<file path="config.mk">
export PLATFORM = ihp-sg13g2
export DESIGN_NAME = nios2_oci_dct_capture
export DESIGN_NICKNAME = d
export VERILOG_FILES = /design/src/rtl/nios2_oci_dct_pkg.sv /design/src/rtl/nios2_oci_dct_fifo.sv /design/src/rtl/nios2_oci_dct_capture.sv
export SDC_FILE = /design/constraint.sdc
export NUM_CORES = 1
export LEC_CHECK = 0
export ABC_AREA = 0
export BUFFER_PORTS_ARGS = -buffer_cell sg13g2_buf_4
export CAP_MARGIN = 20
export CORE_UTILIZATION = 35
export DETAILED_ROUTE_END_ITERATION = 6
export SYNTH_ARGS = -nofsm -noshare
export SYNTH_HDL_FRONTEND = slang
export SYNTH_SLANG_ARGS = --single-unit
</file>
<file path="constraint.sdc">
create_clock -name clk -period 1.47 [get_ports clk]
set_input_delay 0.294 -clock clk [delete_from_list [all_inputs] [get_ports clk]]
set_output_delay 0.294 -clock clk [all_outputs]
set_load 0.01 [all_outputs]
</file>
<file path="src/rtl/nios2_oci_dct_pkg.sv">
// Shared types and default widths for the OCI DCT capture block.
//   dct_state_e  : capture FSM state encoding
//   dct_entry_t  : {count, payload} FIFO entry at the default widths
package nios2_oci_dct_pkg;

  localparam int DEF_DCT_WIDTH   = 30;
  localparam int DEF_COUNT_WIDTH = 4;

  typedef enum logic [1:0] {
    CAPTURE = 2'd0,
    DRAIN   = 2'd1,
    DONE    = 2'd2
  } dct_state_e;

  typedef struct packed {
    logic [DEF_COUNT_WIDTH-1:0] count;
    logic [DEF_DCT_WIDTH-1:0]   payload;
  } dct_entry_t;

endpackage

</file>
<file path="src/rtl/nios2_oci_dct_fifo.sv">
// First-word-fall-through FIFO with synchronous active-high reset.
// Ports:
//   clk, reset       : clock and synchronous reset (clears pointers and level)
//   push_i, wdata_i  : write request and data; dropped when full unless popping
//   pop_i            : read request; ignored when empty
//   rdata_o          : entry at the read pointer (combinational from storage)
//   full_o, empty_o  : level == DEPTH / level == 0
//   level_o          : number of stored entries, 0..DEPTH
module nios2_oci_dct_fifo
  import nios2_oci_dct_pkg::*;
#(
  parameter int WIDTH     = DEF_COUNT_WIDTH + DEF_DCT_WIDTH,
  parameter int DEPTH     = 16,
  parameter int PTR_WIDTH = 4
) (
  input  logic                 clk,
  input  logic                 reset,
  input  logic                 push_i,
  input  logic                 pop_i,
  input  logic [WIDTH-1:0]     wdata_i,
  output logic [WIDTH-1:0]     rdata_o,
  output logic                 full_o,
  output logic                 empty_o,
  output logic [PTR_WIDTH:0]   level_o
);

  localparam logic [PTR_WIDTH:0] FULL_LVL = (PTR_WIDTH+1)'(DEPTH);

  logic [WIDTH-1:0]     mem_q [DEPTH];
  logic [PTR_WIDTH-1:0] wr_ptr_q, wr_ptr_d;
  logic [PTR_WIDTH-1:0] rd_ptr_q, rd_ptr_d;
  logic [PTR_WIDTH:0]   level_q, level_d;
  logic                 do_push, do_pop;

  assign full_o  = (level_q == FULL_LVL);
  assign empty_o = (level_q == '0);
  assign level_o = level_q;
  assign rdata_o = mem_q[rd_ptr_q];

  assign do_pop  = pop_i && !empty_o;
  // A write at full is legal when the same cycle frees a slot.
  assign do_push = push_i && (!full_o || do_pop);

  always_comb begin
    wr_ptr_d = wr_ptr_q;
    rd_ptr_d = rd_ptr_q;
    level_d  = level_q;
    if (do_push) wr_ptr_d = wr_ptr_q + PTR_WIDTH'(1);
    if (do_pop)  rd_ptr_d = rd_ptr_q + PTR_WIDTH'(1);
    case ({do_push, do_pop})
      2'b10:   level_d = level_q + (PTR_WIDTH+1)'(1);
      2'b01:   level_d = level_q - (PTR_WIDTH+1)'(1);
      default: level_d = level_q;
    endcase
  end

  always_ff @(posedge clk) begin
    if (reset) begin
      wr_ptr_q <= '0;
      rd_ptr_q <= '0;
      level_q  <= '0;
    end else begin
      wr_ptr_q <= wr_ptr_d;
      rd_ptr_q <= rd_ptr_d;
      level_q  <= level_d;
    end
  end

  // Storage needs no reset: entries are only visible once the level says so.
  always_ff @(posedge clk) begin
    if (do_push) mem_q[wr_ptr_q] <= wdata_i;
  end

endmodule

</file>
<file path="src/rtl/nios2_oci_dct_capture.sv">
// Captures non-empty DCT frames into a FIFO, drains them through a
// valid/ready port, counts dropped frames and signals completion after
// end of test once the FIFO is empty.
// Ports:
//   clk, reset                 : clock and synchronous active-high reset
//   dct_buffer, dct_count      : frame payload and item count (0 = empty frame)
//   dct_valid                  : frame strobe
//   test_ending                : stop capture, begin drain
//   test_has_ended             : test complete (held in a sticky flag)
//   rd_ready / rd_valid        : read handshake
//   rd_data                    : {count, payload} of the head entry
//   fill_level                 : entries buffered, 0..DEPTH
//   overflow_count             : saturating count of rejected frames
//   capture_done               : DONE state reached
//
// state   | meaning
// CAPTURE | frames pushed, pops allowed
// DRAIN   | pushes ignored, pops continue until empty and test has ended
// DONE    | idle until reset; no pushes, no pops, rd_valid low
module nios2_oci_dct_capture
  import nios2_oci_dct_pkg::*;
#(
  parameter int DCT_WIDTH   = DEF_DCT_WIDTH,
  parameter int COUNT_WIDTH = DEF_COUNT_WIDTH,
  parameter int DEPTH       = 16,
  parameter int PTR_WIDTH   = 4,
  parameter int OVF_WIDTH   = 16
) (
  input  logic                             clk,
  input  logic                             reset,
  input  logic [DCT_WIDTH-1:0]             dct_buffer,
  input  logic [COUNT_WIDTH-1:0]           dct_count,
  input  logic                             dct_valid,
  input  logic                             test_ending,
  input  logic                             test_has_ended,
  input  logic                             rd_ready,
  output logic                             rd_valid,
  output logic [COUNT_WIDTH+DCT_WIDTH-1:0] rd_data,
  output logic [PTR_WIDTH:0]               fill_level,
  output logic [OVF_WIDTH-1:0]             overflow_count,
  output logic                             capture_done
);

  dct_state_e           state_q, state_d;
  logic                 ended_q, ended_d;
  logic [OVF_WIDTH-1:0] ovf_q, ovf_d;
  logic                 push_req, push_acc, pop;
  logic                 fifo_full, fifo_empty;
  logic [PTR_WIDTH:0]   level_after_pop;

  nios2_oci_dct_fifo #(
    .WIDTH     (COUNT_WIDTH + DCT_WIDTH),
    .DEPTH     (DEPTH),
    .PTR_WIDTH (PTR_WIDTH)
  ) u_fifo (
    .clk     (clk),
    .reset   (reset),
    .push_i  (push_acc),
    .pop_i   (pop),
    .wdata_i ({dct_count, dct_buffer}),
    .rdata_o (rd_data),
    .full_o  (fifo_full),
    .empty_o (fifo_empty),
    .level_o (fill_level)
  );

  assign rd_valid       = !fifo_empty && (state_q != DONE);
  assign pop            = rd_valid && rd_ready;
  assign push_req       = dct_valid && (dct_count != '0) && (state_q == CAPTURE);
  assign push_acc       = push_req && (!fifo_full || pop);
  assign capture_done   = (state_q == DONE);
  assign overflow_count = ovf_q;
  // DRAIN never pushes, so the post-pop level is just level minus the pop.
  assign level_after_pop = fill_level - (PTR_WIDTH+1)'(pop);

  always_comb begin
    ended_d = ended_q || test_has_ended;
    ovf_d   = ovf_q;
    if (push_req && !push_acc && (ovf_q != '1)) ovf_d = ovf_q + OVF_WIDTH'(1);
  end

  always_comb begin
    state_d = state_q;
    case (state_q)
      CAPTURE: if (test_ending || test_has_ended) state_d = DRAIN;
      // Uses this cycle's test_has_ended so a late end-of-test pulse
      // completes on the same edge that latches the flag.
      DRAIN:   if (ended_d && (level_after_pop == '0)) state_d = DONE;
      DONE:    state_d = DONE;
      default: state_d = CAPTURE;
    endcase
  end

  always_ff @(posedge clk) begin
    if (reset) begin
      state_q <= CAPTURE;
      ended_q <= 1'b0;
      ovf_q   <= '0;
    end else begin
      state_q <= state_d;
      ended_q <= ended_d;
      ovf_q   <= ovf_d;
    end
  end

endmodule
</file>
==> report_table.html, run 1 <==
<table>
<tr><th>Metric</th><th>Value</th></tr>
<tr><th colspan="2">GRT</th></tr>
<tr><td>GRT Metal3 Usage</td><td>0.112</td></tr>
<tr><td>GR Util Metal4</td><td>0.000196</td></tr>
<tr><td>Most used routing layer</td><td>Metal2</td></tr>
<tr><td>Metal2 usage</td><td>0.173</td></tr>
<tr><td>Initial antenna violation count</td><td>0</td></tr>
<tr><td>Remaining global-route overflow</td><td>0</td></tr>
<tr><td>Global-route usage over all layers</td><td>0.0699</td></tr>
<tr><td>Number of global-route vias before repair</td><td>17300</td></tr>
<tr><td>Largest net degree at the start of global routing</td><td>17</td></tr>
<tr><td>Global-route wire length before repair</td><td>137000 um</td></tr>
<tr><th colspan="2">Synthesis</th></tr>
<tr><td>Per-instance average area after synthesis</td><td>29.4 um^2</td></tr>
<tr><td>Number of distinct library cells after synthesis</td><td>39</td></tr>
<tr><td>Yosys Warn Count</td><td>1</td></tr>
<tr><td>Prevailing post-synth register cell</td><td>dfrbpq_1</td></tr>
<tr><td>Syn Std Cell Area</td><td>0.0498 mm^2</td></tr>
<tr><td>Portion of the post-synthesis area used by sequential elements</td><td>0.571</td></tr>
<tr><td>FF+latch count, synth</td><td>580</td></tr>
<tr><td>Mapped Cells</td><td>1693</td></tr>
<tr><th colspan="2">Power</th></tr>
<tr><td>Pwr/cell area</td><td>768 mW/mm^2</td></tr>
<tr><td>IR drop worst, VDD</td><td>13.0 mV</td></tr>
<tr><td>P_leak</td><td>5440 nW</td></tr>
<tr><th colspan="2">Flow run</th></tr>
<tr><td>Maximum Capacitance Violations</td><td>0</td></tr>
<tr><th colspan="2">STA</th></tr>
<tr><td>Max-fanout violation count</td><td>1</td></tr>
<tr><td>Worst hold margin</td><td>0.156 ns</td></tr>
<tr><td>Smallest setup slack after layout</td><td>-0.271 ns</td></tr>
<tr><td>Minimum clock period</td><td>1.74 ns</td></tr>
<tr><td>Worst Max-Slew Pin Slew</td><td>0.258 ns</td></tr>
<tr><td>Max-slew violation count</td><td>0</td></tr>
<tr><td>Total negative slack</td><td>-7.48 ns</td></tr>
<tr><td>Unrepaired setup endpoints after global routing</td><td>yes</td></tr>
<tr><td>Final hold violation count</td><td>0</td></tr>
<tr><td>Final setup violation count</td><td>34</td></tr>
<tr><td>Maximum clock frequency</td><td>575 MHz</td></tr>
<tr><td>Clock tree skew after final layout</td><td>0.00937 ns</td></tr>
<tr><td>Post-route clock period utilization</td><td>1.18</td></tr>
<tr><td>Remaining max-slew budget at the tightest pin</td><td>0.897</td></tr>
<tr><th colspan="2">Routing</th></tr>
<tr><td>DRC violation count after routing</td><td>0</td></tr>
<tr><td>Post-detailed-routing wire length</td><td>91500 um</td></tr>
<tr><td>Routed wire length per instance</td><td>35.2 um</td></tr>
<tr><td>Number of DRC markers after the initial detailed-route iteration</td><td>524</td></tr>
<tr><td>Number of vias after detailed routing</td><td>15400</td></tr>
<tr><td>Number of antenna-violating nets in the routed design</td><td>0</td></tr>
<tr><td>Via density</td><td>5.91</td></tr>
<tr><td>Number of detailed-route iterations in the first pass</td><td>4</td></tr>
<tr><th colspan="2">Place</th></tr>
<tr><td>Routability congestion estimate from global placement</td><td>0.462</td></tr>
<tr><td>Port bufs</td><td>96</td></tr>
<tr><td># placed instances</td><td>2455</td></tr>
<tr><td>Dpl cell area</td><td>0.0569 mm^2</td></tr>
<tr><td>Estimated wirelength of the detail-placed design</td><td>68200 um</td></tr>
<tr><th colspan="2">Finish</th></tr>
<tr><td>Area of combinational cells with multiple inputs</td><td>0.0183 mm^2</td></tr>
<tr><td>Area of all placed cells without fillers</td><td>0.0628 mm^2</td></tr>
<tr><td>Area grow syn2layout</td><td>26.2%</td></tr>
<tr><td>Filler cell count in the final layout</td><td>7722</td></tr>
<tr><td>Layout net count</td><td>2633</td></tr>
<tr><td>Ratio of cells with drive above 1 in the final layout</td><td>0.164</td></tr>
<tr><td>Leading cell type in the layout, fill and taps excluded</td><td>tiehi</td></tr>
<tr><td>Register area</td><td>0.0284 mm^2</td></tr>
<tr><td>Diodes inserted</td><td>0</td></tr>
<tr><td>Number of standard cells in the final layout excluding fillers</td><td>2599</td></tr>
<tr><td>Top library cells by usage in the layout, fill and taps aside</td><td>tiehi (580), dfrbpq_1 (574), mux2_1 (553)</td></tr>
<tr><th colspan="2">Hold path</th></tr>
<tr><td>Tightest Hold Check Type</td><td>primary input to flop</td></tr>
<tr><th colspan="2">Floorplanning</th></tr>
<tr><td># Taps</td><td>0</td></tr>
<tr><td>Die outline area</td><td>0.170 mm^2</td></tr>
<tr><td>Placeable core region</td><td>0.141 mm^2</td></tr>
<tr><td>Ports placed on the boundary</td><td>97</td></tr>
<tr><td>Number of core rows</td><td>99</td></tr>
<tr><td>Die width</td><td>412 um</td></tr>
<tr><td>Effective utilization at floorplan</td><td>0.353</td></tr>
<tr><td>Chip Height</td><td>412 um</td></tr>
<tr><th colspan="2">Setup path</th></tr>
<tr><td>Worst setup path category</td><td>flop to output port</td></tr>
<tr><td>Critical Path Start Type</td><td>flop</td></tr>
<tr><td>Critical path data required time</td><td>1.18 ns</td></tr>
<tr><td>Element type at the critical path end</td><td>output port</td></tr>
<tr><td>Critical Path Fanout Max</td><td>7</td></tr>
<tr><td>CP Data Arrival Time</td><td>1.45 ns</td></tr>
<tr><th colspan="2">CTS</th></tr>
<tr><td>Clock tree sinks</td><td>580</td></tr>
<tr><td>Clock slew at reported path FFs</td><td>0.02 ns</td></tr>
<tr><td>CTS Buf Count</td><td>90</td></tr>
<tr><td>Max Root-Sink Buffers</td><td>3</td></tr>
<tr><td>Library cell used as clock root buffer</td><td>buf_16</td></tr>
<tr><td>Clock insertion delay at the later pin of the skew report</td><td>0.34 ns</td></tr>
<tr><td>TritonCTS clock tree</td><td>built</td></tr>
<tr><td>H-tree depth</td><td>4</td></tr>
<tr><th colspan="2">Run status</th></tr>
<tr><td>Result of the run</td><td>complete, but fails checks</td></tr>
<tr><td>Violated checks</td><td>fanout limit, setup timing</td></tr>
</table>
## kinds of logic (layout without fill, tap and decap cells)
family,count (synthesis),count (layout),synth area share
mux,723,723,0.332
flops,580,580,0.571
buf+inv,222,549,0.0633
simple gates,133,133,0.0257
compound gates,19,19,0.00379
xor+xnor,15,15,0.00437
other cells,1,580,0.000146
## power by group
| group | total, mW | internal, mW | switching, mW |
|---|---|---|---|
| combinational | 8.76 | 5.52 | 3.24 |
| clock | 14.4 | 9.58 | 4.81 |
| sequential | 25.1 | 24.3 | 0.803 |
## layout make-up
cell class | instances | share of cell area
inverter | 9 | 0.000780
timing repair buffer | 442 | 0.118
clock inverter | 1 | 0.000173
tie | 580 | 0.0670
multi-input combinational | 890 | 0.291
sequential | 580 | 0.453
clock buffer | 97 | 0.0701
## metrics by stage
| step | util | worst slack (ns) | total power, mW |
|---|---|---|---|
| floorplan | - | -0.0376 | 30.2 |
| global placement | 0.403 | -0.177 | 33.2 |
| detailed placement | 0.403 | -0.244 | 33.4 |
| CTS | 0.441 | -0.355 | 48.3 |
| global route | 0.445 | -0.403 | 49.8 |
| finish | 0.445 | -0.271 | 48.2 |
## synth_stat cells, types with 9 or more instances
cell      count  area share
nor2b_1      11      0.0020
buf_16       19       0.017
dfrbpq_1    580        0.57
buf_8        39       0.018
nand4_1      13      0.0028
mux2_1      553        0.20
xnor2_1      12      0.0035
mux4_1      170        0.13
nand2_1      11      0.0016
nand3_1       9      0.0016
inv_1         9     0.00098
buf_1       113       0.016
buf_2        20      0.0036
nor2_1       34      0.0050
buf_4        22      0.0064
nor4_1       15      0.0033
a21oi_1      10      0.0018
## final timing paths
path	start	to	slack, ns	cells after the start
hold reg to reg	u_fifo.mem_q[1][7]	u_fifo.mem_q[1][7]	0.31	1
setup / recovery	flop	rd_data[26]	-0.27	7
hold / removal	dct_buffer[25]	u_fifo.mem_q[11][25]	0.16	2
setup reg to reg	state_q[0]	u_fifo.mem_q[12][19]	0.05	8
## critical path, stage by stage (launching register included)
cell and delay (ns):
dfrbpq_2 0.20, buf_8 0.10, buf_16 0.08, buf_2 0.09
buf_16 0.09, mux4_1 0.24, mux4_1 0.22, buf_4 0.09
## sequential cells by signal, indices dropped and copies added (netlist names), named ones only
| signal | flops |
|---|---|
| u_fifo.mem_q | 544 |
| overflow_count | 16 |
| u_fifo.level_o | 5 |
| u_fifo.rd_ptr_q | 4 |
| u_fifo.wr_ptr_q | 4 |
| state_q | 2 |
| ended_q | 1 |
## per-layer routing
metal,wire [um],up-vias
Metal5,0,-
Metal4,790,0
Metal1,-,8110
Metal3,39700,119
Metal2,51000,7134
## repair_timing
| item | in CTS | in global routing |
|---|---|---|
| endpoints found under the setup margin | 238 | 311 |
| resized for setup | 64 | 45 |
| pin swaps | 6 | 13 |
| setup buffers | 19 | 30 |
| hold buffers | 0 | 0 |
No activity file was read; power rests on OpenSTA's default activity.
==> inputs of run 2 (changes only) <==
- ABC_AREA: 0 -> 1
- CORE_UTILIZATION: 35 -> 40
==> report_table.html, run 2 <==
<table>
<tr><th>Metric</th><th>Value</th></tr>
<tr><th colspan="2">Finish</th></tr>
<tr><td>Number of standard cells in the final layout excluding fillers</td><td>4433 (+71%)</td></tr>
<tr><td>Utilization of the core after routing</td><td>0.577 (+0.132)</td></tr>
<tr><td>Leading cell type in the layout, fill and taps excluded</td><td>o21ai_1</td></tr>
<tr><td>Ratio of cells with drive above 1 in the final layout</td><td>0.194 (+0.0305)</td></tr>
<tr><td>Area grow syn2layout</td><td>43.4%</td></tr>
<tr><td>Layout net count</td><td>4467 (+70%)</td></tr>
<tr><td>Max reg flops</td><td>544 (unchanged)</td></tr>
<tr><td>Reg with most FFs</td><td>u_fifo.mem_q</td></tr>
<tr><td>Diodes inserted</td><td>0 (unchanged)</td></tr>
<tr><td>Top library cells by usage in the layout, fill and taps aside</td><td>o21ai_1 (775), nand2_1 (586), tiehi (580)</td></tr>
<tr><th colspan="2">Synthesis</th></tr>
<tr><td>Per-instance average area after synthesis</td><td>15.7 um^2 (-47%)</td></tr>
<tr><td>FF+latch count, synth</td><td>580 (unchanged)</td></tr>
<tr><td>Portion of the post-synthesis area used by sequential elements</td><td>0.558 (-0.0127)</td></tr>
<tr><td>Basic-gate share of the synthesized area counting and, or, nand and nor cells</td><td>0.167 (+0.141)</td></tr>
<tr><td>Cell type contributing the most total cell area after synthesis</td><td>dfrbpq_1</td></tr>
<tr><td>Share of Yosys cell area claimed by the top area cell type</td><td>0.558 (-0.0127)</td></tr>
<tr><td>Most numerous cell in the Yosys netlist</td><td>o21ai_1</td></tr>
<tr><td>Complex-gate fraction of the synthesized area</td><td>0.185 (+0.181)</td></tr>
<tr><td>Syn Std Cell Area</td><td>0.0509 mm^2 (+2.3%)</td></tr>
<tr><td>XOR/XNOR Fraction of Synth Area</td><td>0.000855 (-0.00352)</td></tr>
<tr><td>Mapped Cells</td><td>3243 (+92%)</td></tr>
<tr><td>Cell types occupying the most area after synthesis</td><td>dfrbpq_1 (56%), o21ai_1 (14%), nand2_1 (10%)</td></tr>
<tr><td>Proportion of synthesized area in mux cells</td><td>0 (-0.332)</td></tr>
<tr><td>Prevailing post-synth register cell</td><td>dfrbpq_1</td></tr>
<tr><td>Number of distinct library cells after synthesis</td><td>30 (-23%)</td></tr>
<tr><td>Yosys Warn Count</td><td>1 (unchanged)</td></tr>
<tr><td>Dominant combinational cell family by area after synthesis</td><td>compound AO/OA/AOI/OAI gates</td></tr>
<tr><td>Cell types with the highest counts after synthesis</td><td>o21ai_1 (775), nand2_1 (713), dfrbpq_1 (580)</td></tr>
<tr><th colspan="2">Routing</th></tr>
<tr><td>Via density</td><td>5.68 (-3.9%)</td></tr>
<tr><td>Post-detailed-routing wire length</td><td>118000 um (+29%)</td></tr>
<tr><td>Number of antenna-violating nets in the routed design</td><td>0 (unchanged)</td></tr>
<tr><td>Routed wire length per instance</td><td>26.7 um (-24%)</td></tr>
<tr><td>Number of DRC markers after the initial detailed-route iteration</td><td>1391 (+170%)</td></tr>
<tr><td>Number of detailed-route iterations in the first pass</td><td>5 (+1)</td></tr>
<tr><td>Number of vias after detailed routing</td><td>25200 (+64%)</td></tr>
<tr><td>DRC violation count after routing</td><td>0 (unchanged)</td></tr>
<tr><th colspan="2">Setup path</th></tr>
<tr><td>Source of the worst register-to-register timing path</td><td>u_fifo.level_o[0]</td></tr>
<tr><td>Critical Path Fanout Max</td><td>8 (+1)</td></tr>
<tr><td>Worst setup path category</td><td>flop to output port</td></tr>
<tr><td>Worst reg2reg path endpoint</td><td>u_fifo.mem_q[7][12]</td></tr>
<tr><td>FF-to-FF setup slack</td><td>-0.11 ns (-0.16 ns)</td></tr>
<tr><td>Element type at the critical path end</td><td>output port</td></tr>
<tr><td>Critical Path Start Type</td><td>flop</td></tr>
<tr><td>Critical path data required time</td><td>1.18 ns (about the same)</td></tr>
<tr><td>CP Data Arrival Time</td><td>1.59 ns (+0.14 ns)</td></tr>
<tr><td>Depth of the most critical reg-to-reg path</td><td>13 (+5)</td></tr>
<tr><th colspan="2">CTS</th></tr>
<tr><td>Clock insertion delay at the later pin of the skew report</td><td>0.34 ns (about the same)</td></tr>
<tr><td>CTS Buf Count</td><td>90 (unchanged)</td></tr>
<tr><td>TritonCTS clock tree</td><td>built</td></tr>
<tr><td>Library cell used as clock root buffer</td><td>buf_16</td></tr>
<tr><td># hold bufs at CTS</td><td>0 (unchanged)</td></tr>
<tr><td>Max Root-Sink Buffers</td><td>3 (unchanged)</td></tr>
<tr><td>Clock slew at reported path FFs</td><td>0.03 ns (about the same)</td></tr>
<tr><td>Clock tree sinks</td><td>580 (unchanged)</td></tr>
<tr><td>H-tree depth</td><td>4 (unchanged)</td></tr>
<tr><th colspan="2">STA</th></tr>
<tr><td>Worst Max-Slew Pin Slew</td><td>0.328 ns (+0.0704 ns)</td></tr>
<tr><td>Final setup violation count</td><td>350 (+930%)</td></tr>
<tr><td>Max-slew violation count</td><td>0 (unchanged)</td></tr>
<tr><td>Final hold violation count</td><td>0 (unchanged)</td></tr>
<tr><td>Smallest setup slack after layout</td><td>-0.412 ns (-0.142 ns)</td></tr>
<tr><td>Maximum clock frequency</td><td>531 MHz (-7.5%)</td></tr>
<tr><td>Remaining max-slew budget at the tightest pin</td><td>0.869 (-0.0281)</td></tr>
<tr><td>Clock tree skew after final layout</td><td>0.00711 ns (-0.00226 ns)</td></tr>
<tr><td>Unrepaired setup endpoints after global routing</td><td>yes</td></tr>
<tr><td>Max-fanout violation count</td><td>1 (unchanged)</td></tr>
<tr><td>Post-route clock period utilization</td><td>1.28 (+0.0965)</td></tr>
<tr><td>Minimum clock period</td><td>1.88 ns (+0.142 ns)</td></tr>
<tr><th colspan="2">Power</th></tr>
<tr><td>Power after layout</td><td>49.1 mW (+1.8%)</td></tr>
<tr><td>IR drop worst, VDD</td><td>25.1 mV (+93%)</td></tr>
<tr><td>Pwr/cell area</td><td>672 mW/mm^2 (-12%)</td></tr>
<tr><td>P_leak</td><td>3990 nW (-27%)</td></tr>
<tr><th colspan="2">GRT</th></tr>
<tr><td>Global-route wire length before repair</td><td>171000 um (+25%)</td></tr>
<tr><td>Number of global-route vias before repair</td><td>24500 (+42%)</td></tr>
<tr><td>Largest net degree at the start of global routing</td><td>17 (unchanged)</td></tr>
<tr><td>Global-route usage over all layers</td><td>0.0945 (+0.0246)</td></tr>
<tr><td>Remaining global-route overflow</td><td>0 (unchanged)</td></tr>
<tr><td>Initial antenna violation count</td><td>0 (unchanged)</td></tr>
<tr><th colspan="2">Hold path</th></tr>
<tr><td>Hold path startpoint</td><td>reset</td></tr>
<tr><td>Endpoint of the worst hold-timing path</td><td>overflow_count[15]</td></tr>
<tr><td>Cell depth of the worst hold path</td><td>2 (unchanged)</td></tr>
<tr><td>Tightest Hold Check Type</td><td>primary input to flop</td></tr>
<tr><th colspan="2">Place</th></tr>
<tr><td>Routability congestion estimate from global placement</td><td>0.476 (+3.0%)</td></tr>
<tr><td>Estimated wirelength of the detail-placed design</td><td>83800 um (+23%)</td></tr>
<tr><td># placed instances</td><td>4229 (+72%)</td></tr>
<tr><td>Port bufs</td><td>96 (unchanged)</td></tr>
<tr><th colspan="2">Floorplanning</th></tr>
<tr><td>Number of core rows</td><td>94 (-5.1%)</td></tr>
<tr><td>Ports placed on the boundary</td><td>97 (unchanged)</td></tr>
<tr><td>Die width</td><td>392 um (-4.9%)</td></tr>
<tr><td>Placeable core region</td><td>0.127 mm^2 (-10%)</td></tr>
<tr><td># Taps</td><td>0 (unchanged)</td></tr>
<tr><td>Die outline area</td><td>0.153 mm^2 (-9.6%)</td></tr>
<tr><td>Effective utilization at floorplan</td><td>0.402 (+0.0493)</td></tr>
<tr><td>Chip Height</td><td>392 um (-4.9%)</td></tr>
<tr><th colspan="2">Flow run</th></tr>
<tr><td>Maximum Capacitance Violations</td><td>0 (unchanged)</td></tr>
<tr><th colspan="2">Run status</th></tr>
<tr><td>Result of the run</td><td>complete, but fails checks</td></tr>
<tr><td>Violated checks</td><td>fanout limit, setup timing</td></tr>
</table>
==> run 2: changes by cell type after synthesis, sizes merged, moves of 34 or more <==
cell | previous run | this run
o21ai | 5 | 775
nand2 | 12 | 725
mux2 | 553 | 0
inv | 9 | 254
a21oi | 11 | 233
nand3 | 9 | 214
mux4 | 170 | 0
buf | 213 | 290
nand2b | 5 | 39
==> run 2: how the worst max path moves through the flow <==
stage | start | endpoint | slack (ns) | cells past startpoint
2_1_floorplan | u_fifo.level_o[0] | u_fifo.mem_q[7][13] | 0.07 | 15
3_3_place_gp | dct_valid | u_fifo.mem_q[4][23] | -0.35 | 12
3_5_place_dp | flop | rd_data[5] | -0.61 | 13
4_1_cts | flop | rd_data[3] | -0.44 | 11
5_1_grt | flop | rd_data[25] | -0.59 | 11
6_report | flop | rd_data[1] | -0.41 | 10
==> run 2: cell families after synthesis <==
logic type	after synthesis
buffers and inverters	544
XOR/XNOR	3
AO/OA/AOI/OAI	1032
flip-flops	580
AND/OR/NAND/NOR	1083
other	1
==> run 2: cell type report <==
cell class | instances | area [um^2]
Fill cell | 6385 | 53500
Sequential cell | 580 | 28400
Multi-Input combinational cell | 2118 | 18700
Timing Repair Buffer | 803 | 15800
Clock buffer | 97 | 4400
Tie cell | 580 | 4210
Inverter | 254 | 1420
Clock inverter | 1 | 10.9
==> run 2: layer usage <==
metal / up-vias / GRT usage / wire, um
Metal5: - / 0 / 31
Metal4: 6 / 0.00148 / 4860
Metal3: 684 / 0.152 / 50100
Metal2: 11500 / 0.231 / 63300
Metal1: 13000 / - / -
==> run 2: report_power, final <==
part / internal, mW / total, mW / switching [mW]
Clock: 9.58 / 14.5 / 4.90
Sequential: 24.0 / 24.7 / 0.730
Combinational: 4.83 / 9.90 / 5.07
Total: 38.4 / 49.1 / 10.7
==> run 2: worst max-delay path, stage by stage, from the launching register on <==
cell and delay, ns:
dfrbpq_2 0.25, inv_4 0.08, buf_2 0.12, buf_8 0.10, buf_8 0.08, buf_8 0.08
nor2_1 0.03, o21ai_1 0.09, a22oi_1 0.07, o21ai_1 0.18, buf_4 0.16
==> run 2: timing repair <==
item	CTS	global route
setup buffers	27	88
pin swaps	80	77
gates cloned	0	0
resized for setup	161	532
endpoints found under the setup margin	557	585
==> run 2: through the flow <==
step           TNS, ns  hold WS, ns  setup slack, ns  area, um^2
2_1_floorplan        0        0.257           0.0689       55100
3_3_place_gp   -122.09        0.271           -0.351       60900
3_5_place_dp   -133.66        0.279           -0.606       61000
4_1_cts         -13.57       0.0512           -0.441       66900
5_1_grt         -84.34       0.0529           -0.592       73000
6_report        -26.53        0.114           -0.412       73000
==> inputs of run 3 (changes only) <==
- CORE_UTILIZATION: 40 -> 55
- PLACE_DENSITY: unset -> 0.78
- SETUP_SLACK_MARGIN: unset -> 0.05
==> report_table.html, run 3 (synthesis gave the netlist of run 2 again) <==
<table>
<tr><th>Metric</th><th>Value</th></tr>
<tr><th colspan="2">Run status</th></tr>
<tr><td>Result of the run</td><td>complete, but fails checks</td></tr>
<tr><td>Violated checks</td><td>fanout limit, setup timing</td></tr>
<tr><th colspan="2">Routing</th></tr>
<tr><td>Number of detailed-route iterations in the first pass</td><td>5 (unchanged)</td></tr>
<tr><td>Number of antenna-violating nets in the routed design</td><td>0 (unchanged)</td></tr>
<tr><td>DRC violation count after routing</td><td>0 (unchanged)</td></tr>
<tr><td>Number of vias after detailed routing</td><td>31600 (+25%)</td></tr>
<tr><td>Post-detailed-routing wire length</td><td>170000 um (+43%)</td></tr>
<tr><td>Routed wire length per instance</td><td>37.8 um (+42%)</td></tr>
<tr><td>Via density</td><td>7.04 (+24%)</td></tr>
<tr><td>Number of DRC markers after the initial detailed-route iteration</td><td>3989 (+190%)</td></tr>
<tr><th colspan="2">Power</th></tr>
<tr><td>Power after layout</td><td>50.7 mW (+3.2%)</td></tr>
<tr><td>P_leak</td><td>1910 nW (-52%)</td></tr>
<tr><td>IR drop worst, VDD</td><td>14.2 mV (-43%)</td></tr>
<tr><td>Pwr/cell area</td><td>672 mW/mm^2 (about the same)</td></tr>
<tr><th colspan="2">CTS</th></tr>
<tr><td>Max Root-Sink Buffers</td><td>3 (unchanged)</td></tr>
<tr><td>Clock slew at reported path FFs</td><td>0.03 ns (about the same)</td></tr>
<tr><td>CTS Buf Count</td><td>90 (unchanged)</td></tr>
<tr><td># hold bufs at CTS</td><td>0 (unchanged)</td></tr>
<tr><td>TritonCTS clock tree</td><td>built</td></tr>
<tr><td>H-tree depth</td><td>4 (unchanged)</td></tr>
<tr><td>Clock insertion delay at the later pin of the skew report</td><td>0.36 ns (+0.02 ns)</td></tr>
<tr><td>Clock tree sinks</td><td>580 (unchanged)</td></tr>
<tr><td>Library cell used as clock root buffer</td><td>buf_16</td></tr>
<tr><th colspan="2">STA</th></tr>
<tr><td>Max-fanout violation count</td><td>1 (unchanged)</td></tr>
<tr><td>Max-slew violation count</td><td>0 (unchanged)</td></tr>
<tr><td>Unrepaired setup endpoints after global routing</td><td>yes</td></tr>
<tr><td>Remaining max-slew budget at the tightest pin</td><td>0.857 (-0.0122)</td></tr>
<tr><td>Maximum clock frequency</td><td>476 MHz (-10%)</td></tr>
<tr><td>Final hold violation count</td><td>0 (unchanged)</td></tr>
<tr><td>Total negative slack</td><td>-112.01 ns (-85.48 ns)</td></tr>
<tr><td>Final setup violation count</td><td>587 (+68%)</td></tr>
<tr><td>Post-route clock period utilization</td><td>1.43 (+0.150)</td></tr>
<tr><td>Smallest setup slack after layout</td><td>-0.633 ns (-0.220 ns)</td></tr>
<tr><td>Clock tree skew after final layout</td><td>0.0323 ns (+0.0252 ns)</td></tr>
<tr><td>Worst Max-Slew Pin Slew</td><td>0.359 ns (+0.0306 ns)</td></tr>
<tr><td>Minimum clock period</td><td>2.10 ns (+0.220 ns)</td></tr>
<tr><td>Worst hold margin</td><td>0.188 ns (+0.0738 ns)</td></tr>
<tr><th colspan="2">Setup path</th></tr>
<tr><td>Source of the worst register-to-register timing path</td><td>state_q[0]</td></tr>
<tr><td>Critical Path Start Type</td><td>flop</td></tr>
<tr><td>Critical Path Fanout Max</td><td>8 (unchanged)</td></tr>
<tr><td>Element type at the critical path end</td><td>output port</td></tr>
<tr><td>Worst setup path category</td><td>flop to output port</td></tr>
<tr><td>CP Data Arrival Time</td><td>1.81 ns (+0.22 ns)</td></tr>
<tr><td>Critical path data required time</td><td>1.18 ns (about the same)</td></tr>
<tr><th colspan="2">Finish</th></tr>
<tr><td>Leading cell type in the layout, fill and taps excluded</td><td>o21ai_1</td></tr>
<tr><td>Max reg flops</td><td>544 (unchanged)</td></tr>
<tr><td>Reg with most FFs</td><td>u_fifo.mem_q</td></tr>
<tr><td>Top library cells by usage in the layout, fill and taps aside</td><td>o21ai_1 (775), tiehi (580), dfrbpq_1 (569)</td></tr>
<tr><td>Layout net count</td><td>4523 (+1.3%)</td></tr>
<tr><td>Utilization of the core after routing</td><td>0.820 (+0.243)</td></tr>
<tr><td>Area grow syn2layout</td><td>48.1%</td></tr>
<tr><td>Filler cell count in the final layout</td><td>2631 (-59%)</td></tr>
<tr><td>Ratio of cells with drive above 1 in the final layout</td><td>0.219 (+0.0243)</td></tr>
<tr><td>Diodes inserted</td><td>0 (unchanged)</td></tr>
<tr><th colspan="2">GRT</th></tr>
<tr><td>Remaining global-route overflow</td><td>0 (unchanged)</td></tr>
<tr><td>Number of global-route vias before repair</td><td>25800 (+5.5%)</td></tr>
<tr><td>Global-route wire length before repair</td><td>194000 um (+14%)</td></tr>
<tr><td>Global-route usage over all layers</td><td>0.143 (+0.0489)</td></tr>
<tr><td>Largest net degree at the start of global routing</td><td>17 (unchanged)</td></tr>
<tr><td>Initial antenna violation count</td><td>0 (unchanged)</td></tr>
<tr><th colspan="2">Floorplanning</th></tr>
<tr><td>Chip Height</td><td>339 um (-13%)</td></tr>
<tr><td># Taps</td><td>0 (unchanged)</td></tr>
<tr><td>Effective utilization at floorplan</td><td>0.554 (+0.152)</td></tr>
<tr><td>Die outline area</td><td>0.115 mm^2 (-25%)</td></tr>
<tr><td>Die width</td><td>339 um (-13%)</td></tr>
<tr><td>Ports placed on the boundary</td><td>97 (unchanged)</td></tr>
<tr><td>Placeable core region</td><td>0.0919 mm^2 (-27%)</td></tr>
<tr><td>Number of core rows</td><td>80 (-15%)</td></tr>
<tr><th colspan="2">Place</th></tr>
<tr><td>Estimated wirelength of the detail-placed design</td><td>81100 um (-3.3%)</td></tr>
<tr><td>Port bufs</td><td>96 (unchanged)</td></tr>
<tr><td>Routability congestion estimate from global placement</td><td>0.486 (+2.1%)</td></tr>
<tr><td>Pre-CTS setup slack</td><td>-0.424 ns (+0.182 ns)</td></tr>
<tr><th colspan="2">Flow run</th></tr>
<tr><td>Maximum Capacitance Violations</td><td>0 (unchanged)</td></tr>
<tr><th colspan="2">Hold path</th></tr>
<tr><td>Tightest Hold Check Type</td><td>primary input to flop</td></tr>
<tr><td>Hold path startpoint</td><td>dct_buffer[7]</td></tr>
</table>
## run 3: cell count changes in the layout (fill, tap and decap cells not counted), sizes merged
cell	previous run	this run
buf	900	956
## run 3: cell type report
type,instances,area [um^2],area share
clock inverter,1,10.9,0.000144
inverter,254,1420,0.0189
multi-input combinational,2118,19100,0.253
timing repair buffer,859,17800,0.237
clock buffer,97,4400,0.0584
tie,580,4210,0.0558
sequential,580,28400,0.377
## run 3: critical path: stages (launching register included)
cell	delay (ns)
dfrbpq_2	0.27
inv_8	0.06
buf_16	0.10
buf_16	0.09
buf_8	0.08
buf_8	0.08
o21ai_1	0.20
nand3_1	0.24
nand3_1	0.16
nand2_2	0.09
buf_4	0.09
## run 3: worst paths after layout
path                                       endpoint  slack [ns]  cells past startpoint
worst max-delay path                    rd_data[10]       -0.63                     10
worst min-delay path             u_fifo.mem_q[4][7]        0.19                      3
worst max register to register  u_fifo.mem_q[0][20]       -0.34                     14
worst min register to register  u_fifo.mem_q[6][32]        0.29                      2
## run 3: power by group
part | switching (mW) | internal (mW)
clock | 5.21 | 9.59
sequential | 0.950 | 24.0
combinational | 6.22 | 4.73
## run 3: repair_timing
item / in CTS / in global routing
endpoints found under the hold margin: 0 / 0
gates resized for setup: 469 / 500
endpoints found under the setup margin: 592 / 605
pin swaps: 96 / 140
setup buffers: 55 / 157
## run 3: per-stage QoR
stage          instance area [um^2]  std cells
2_1_floorplan                 55100       3822
3_3_place_gp                  60200       4196
3_5_place_dp                  60200       4199
4_1_cts                       69600       4350
5_1_grt                       75400       4489
6_report                      75400       4489
## run 3: per-layer routing
layer,routed length (um),track usage,up-vias,part of all wire
Metal5,546,0,-,0.0032
Metal1,-,-,13100,-
Metal4,31700,0.0210,100,0.19
Metal3,58800,0.196,3355,0.35
Metal2,78500,0.377,15000,0.46
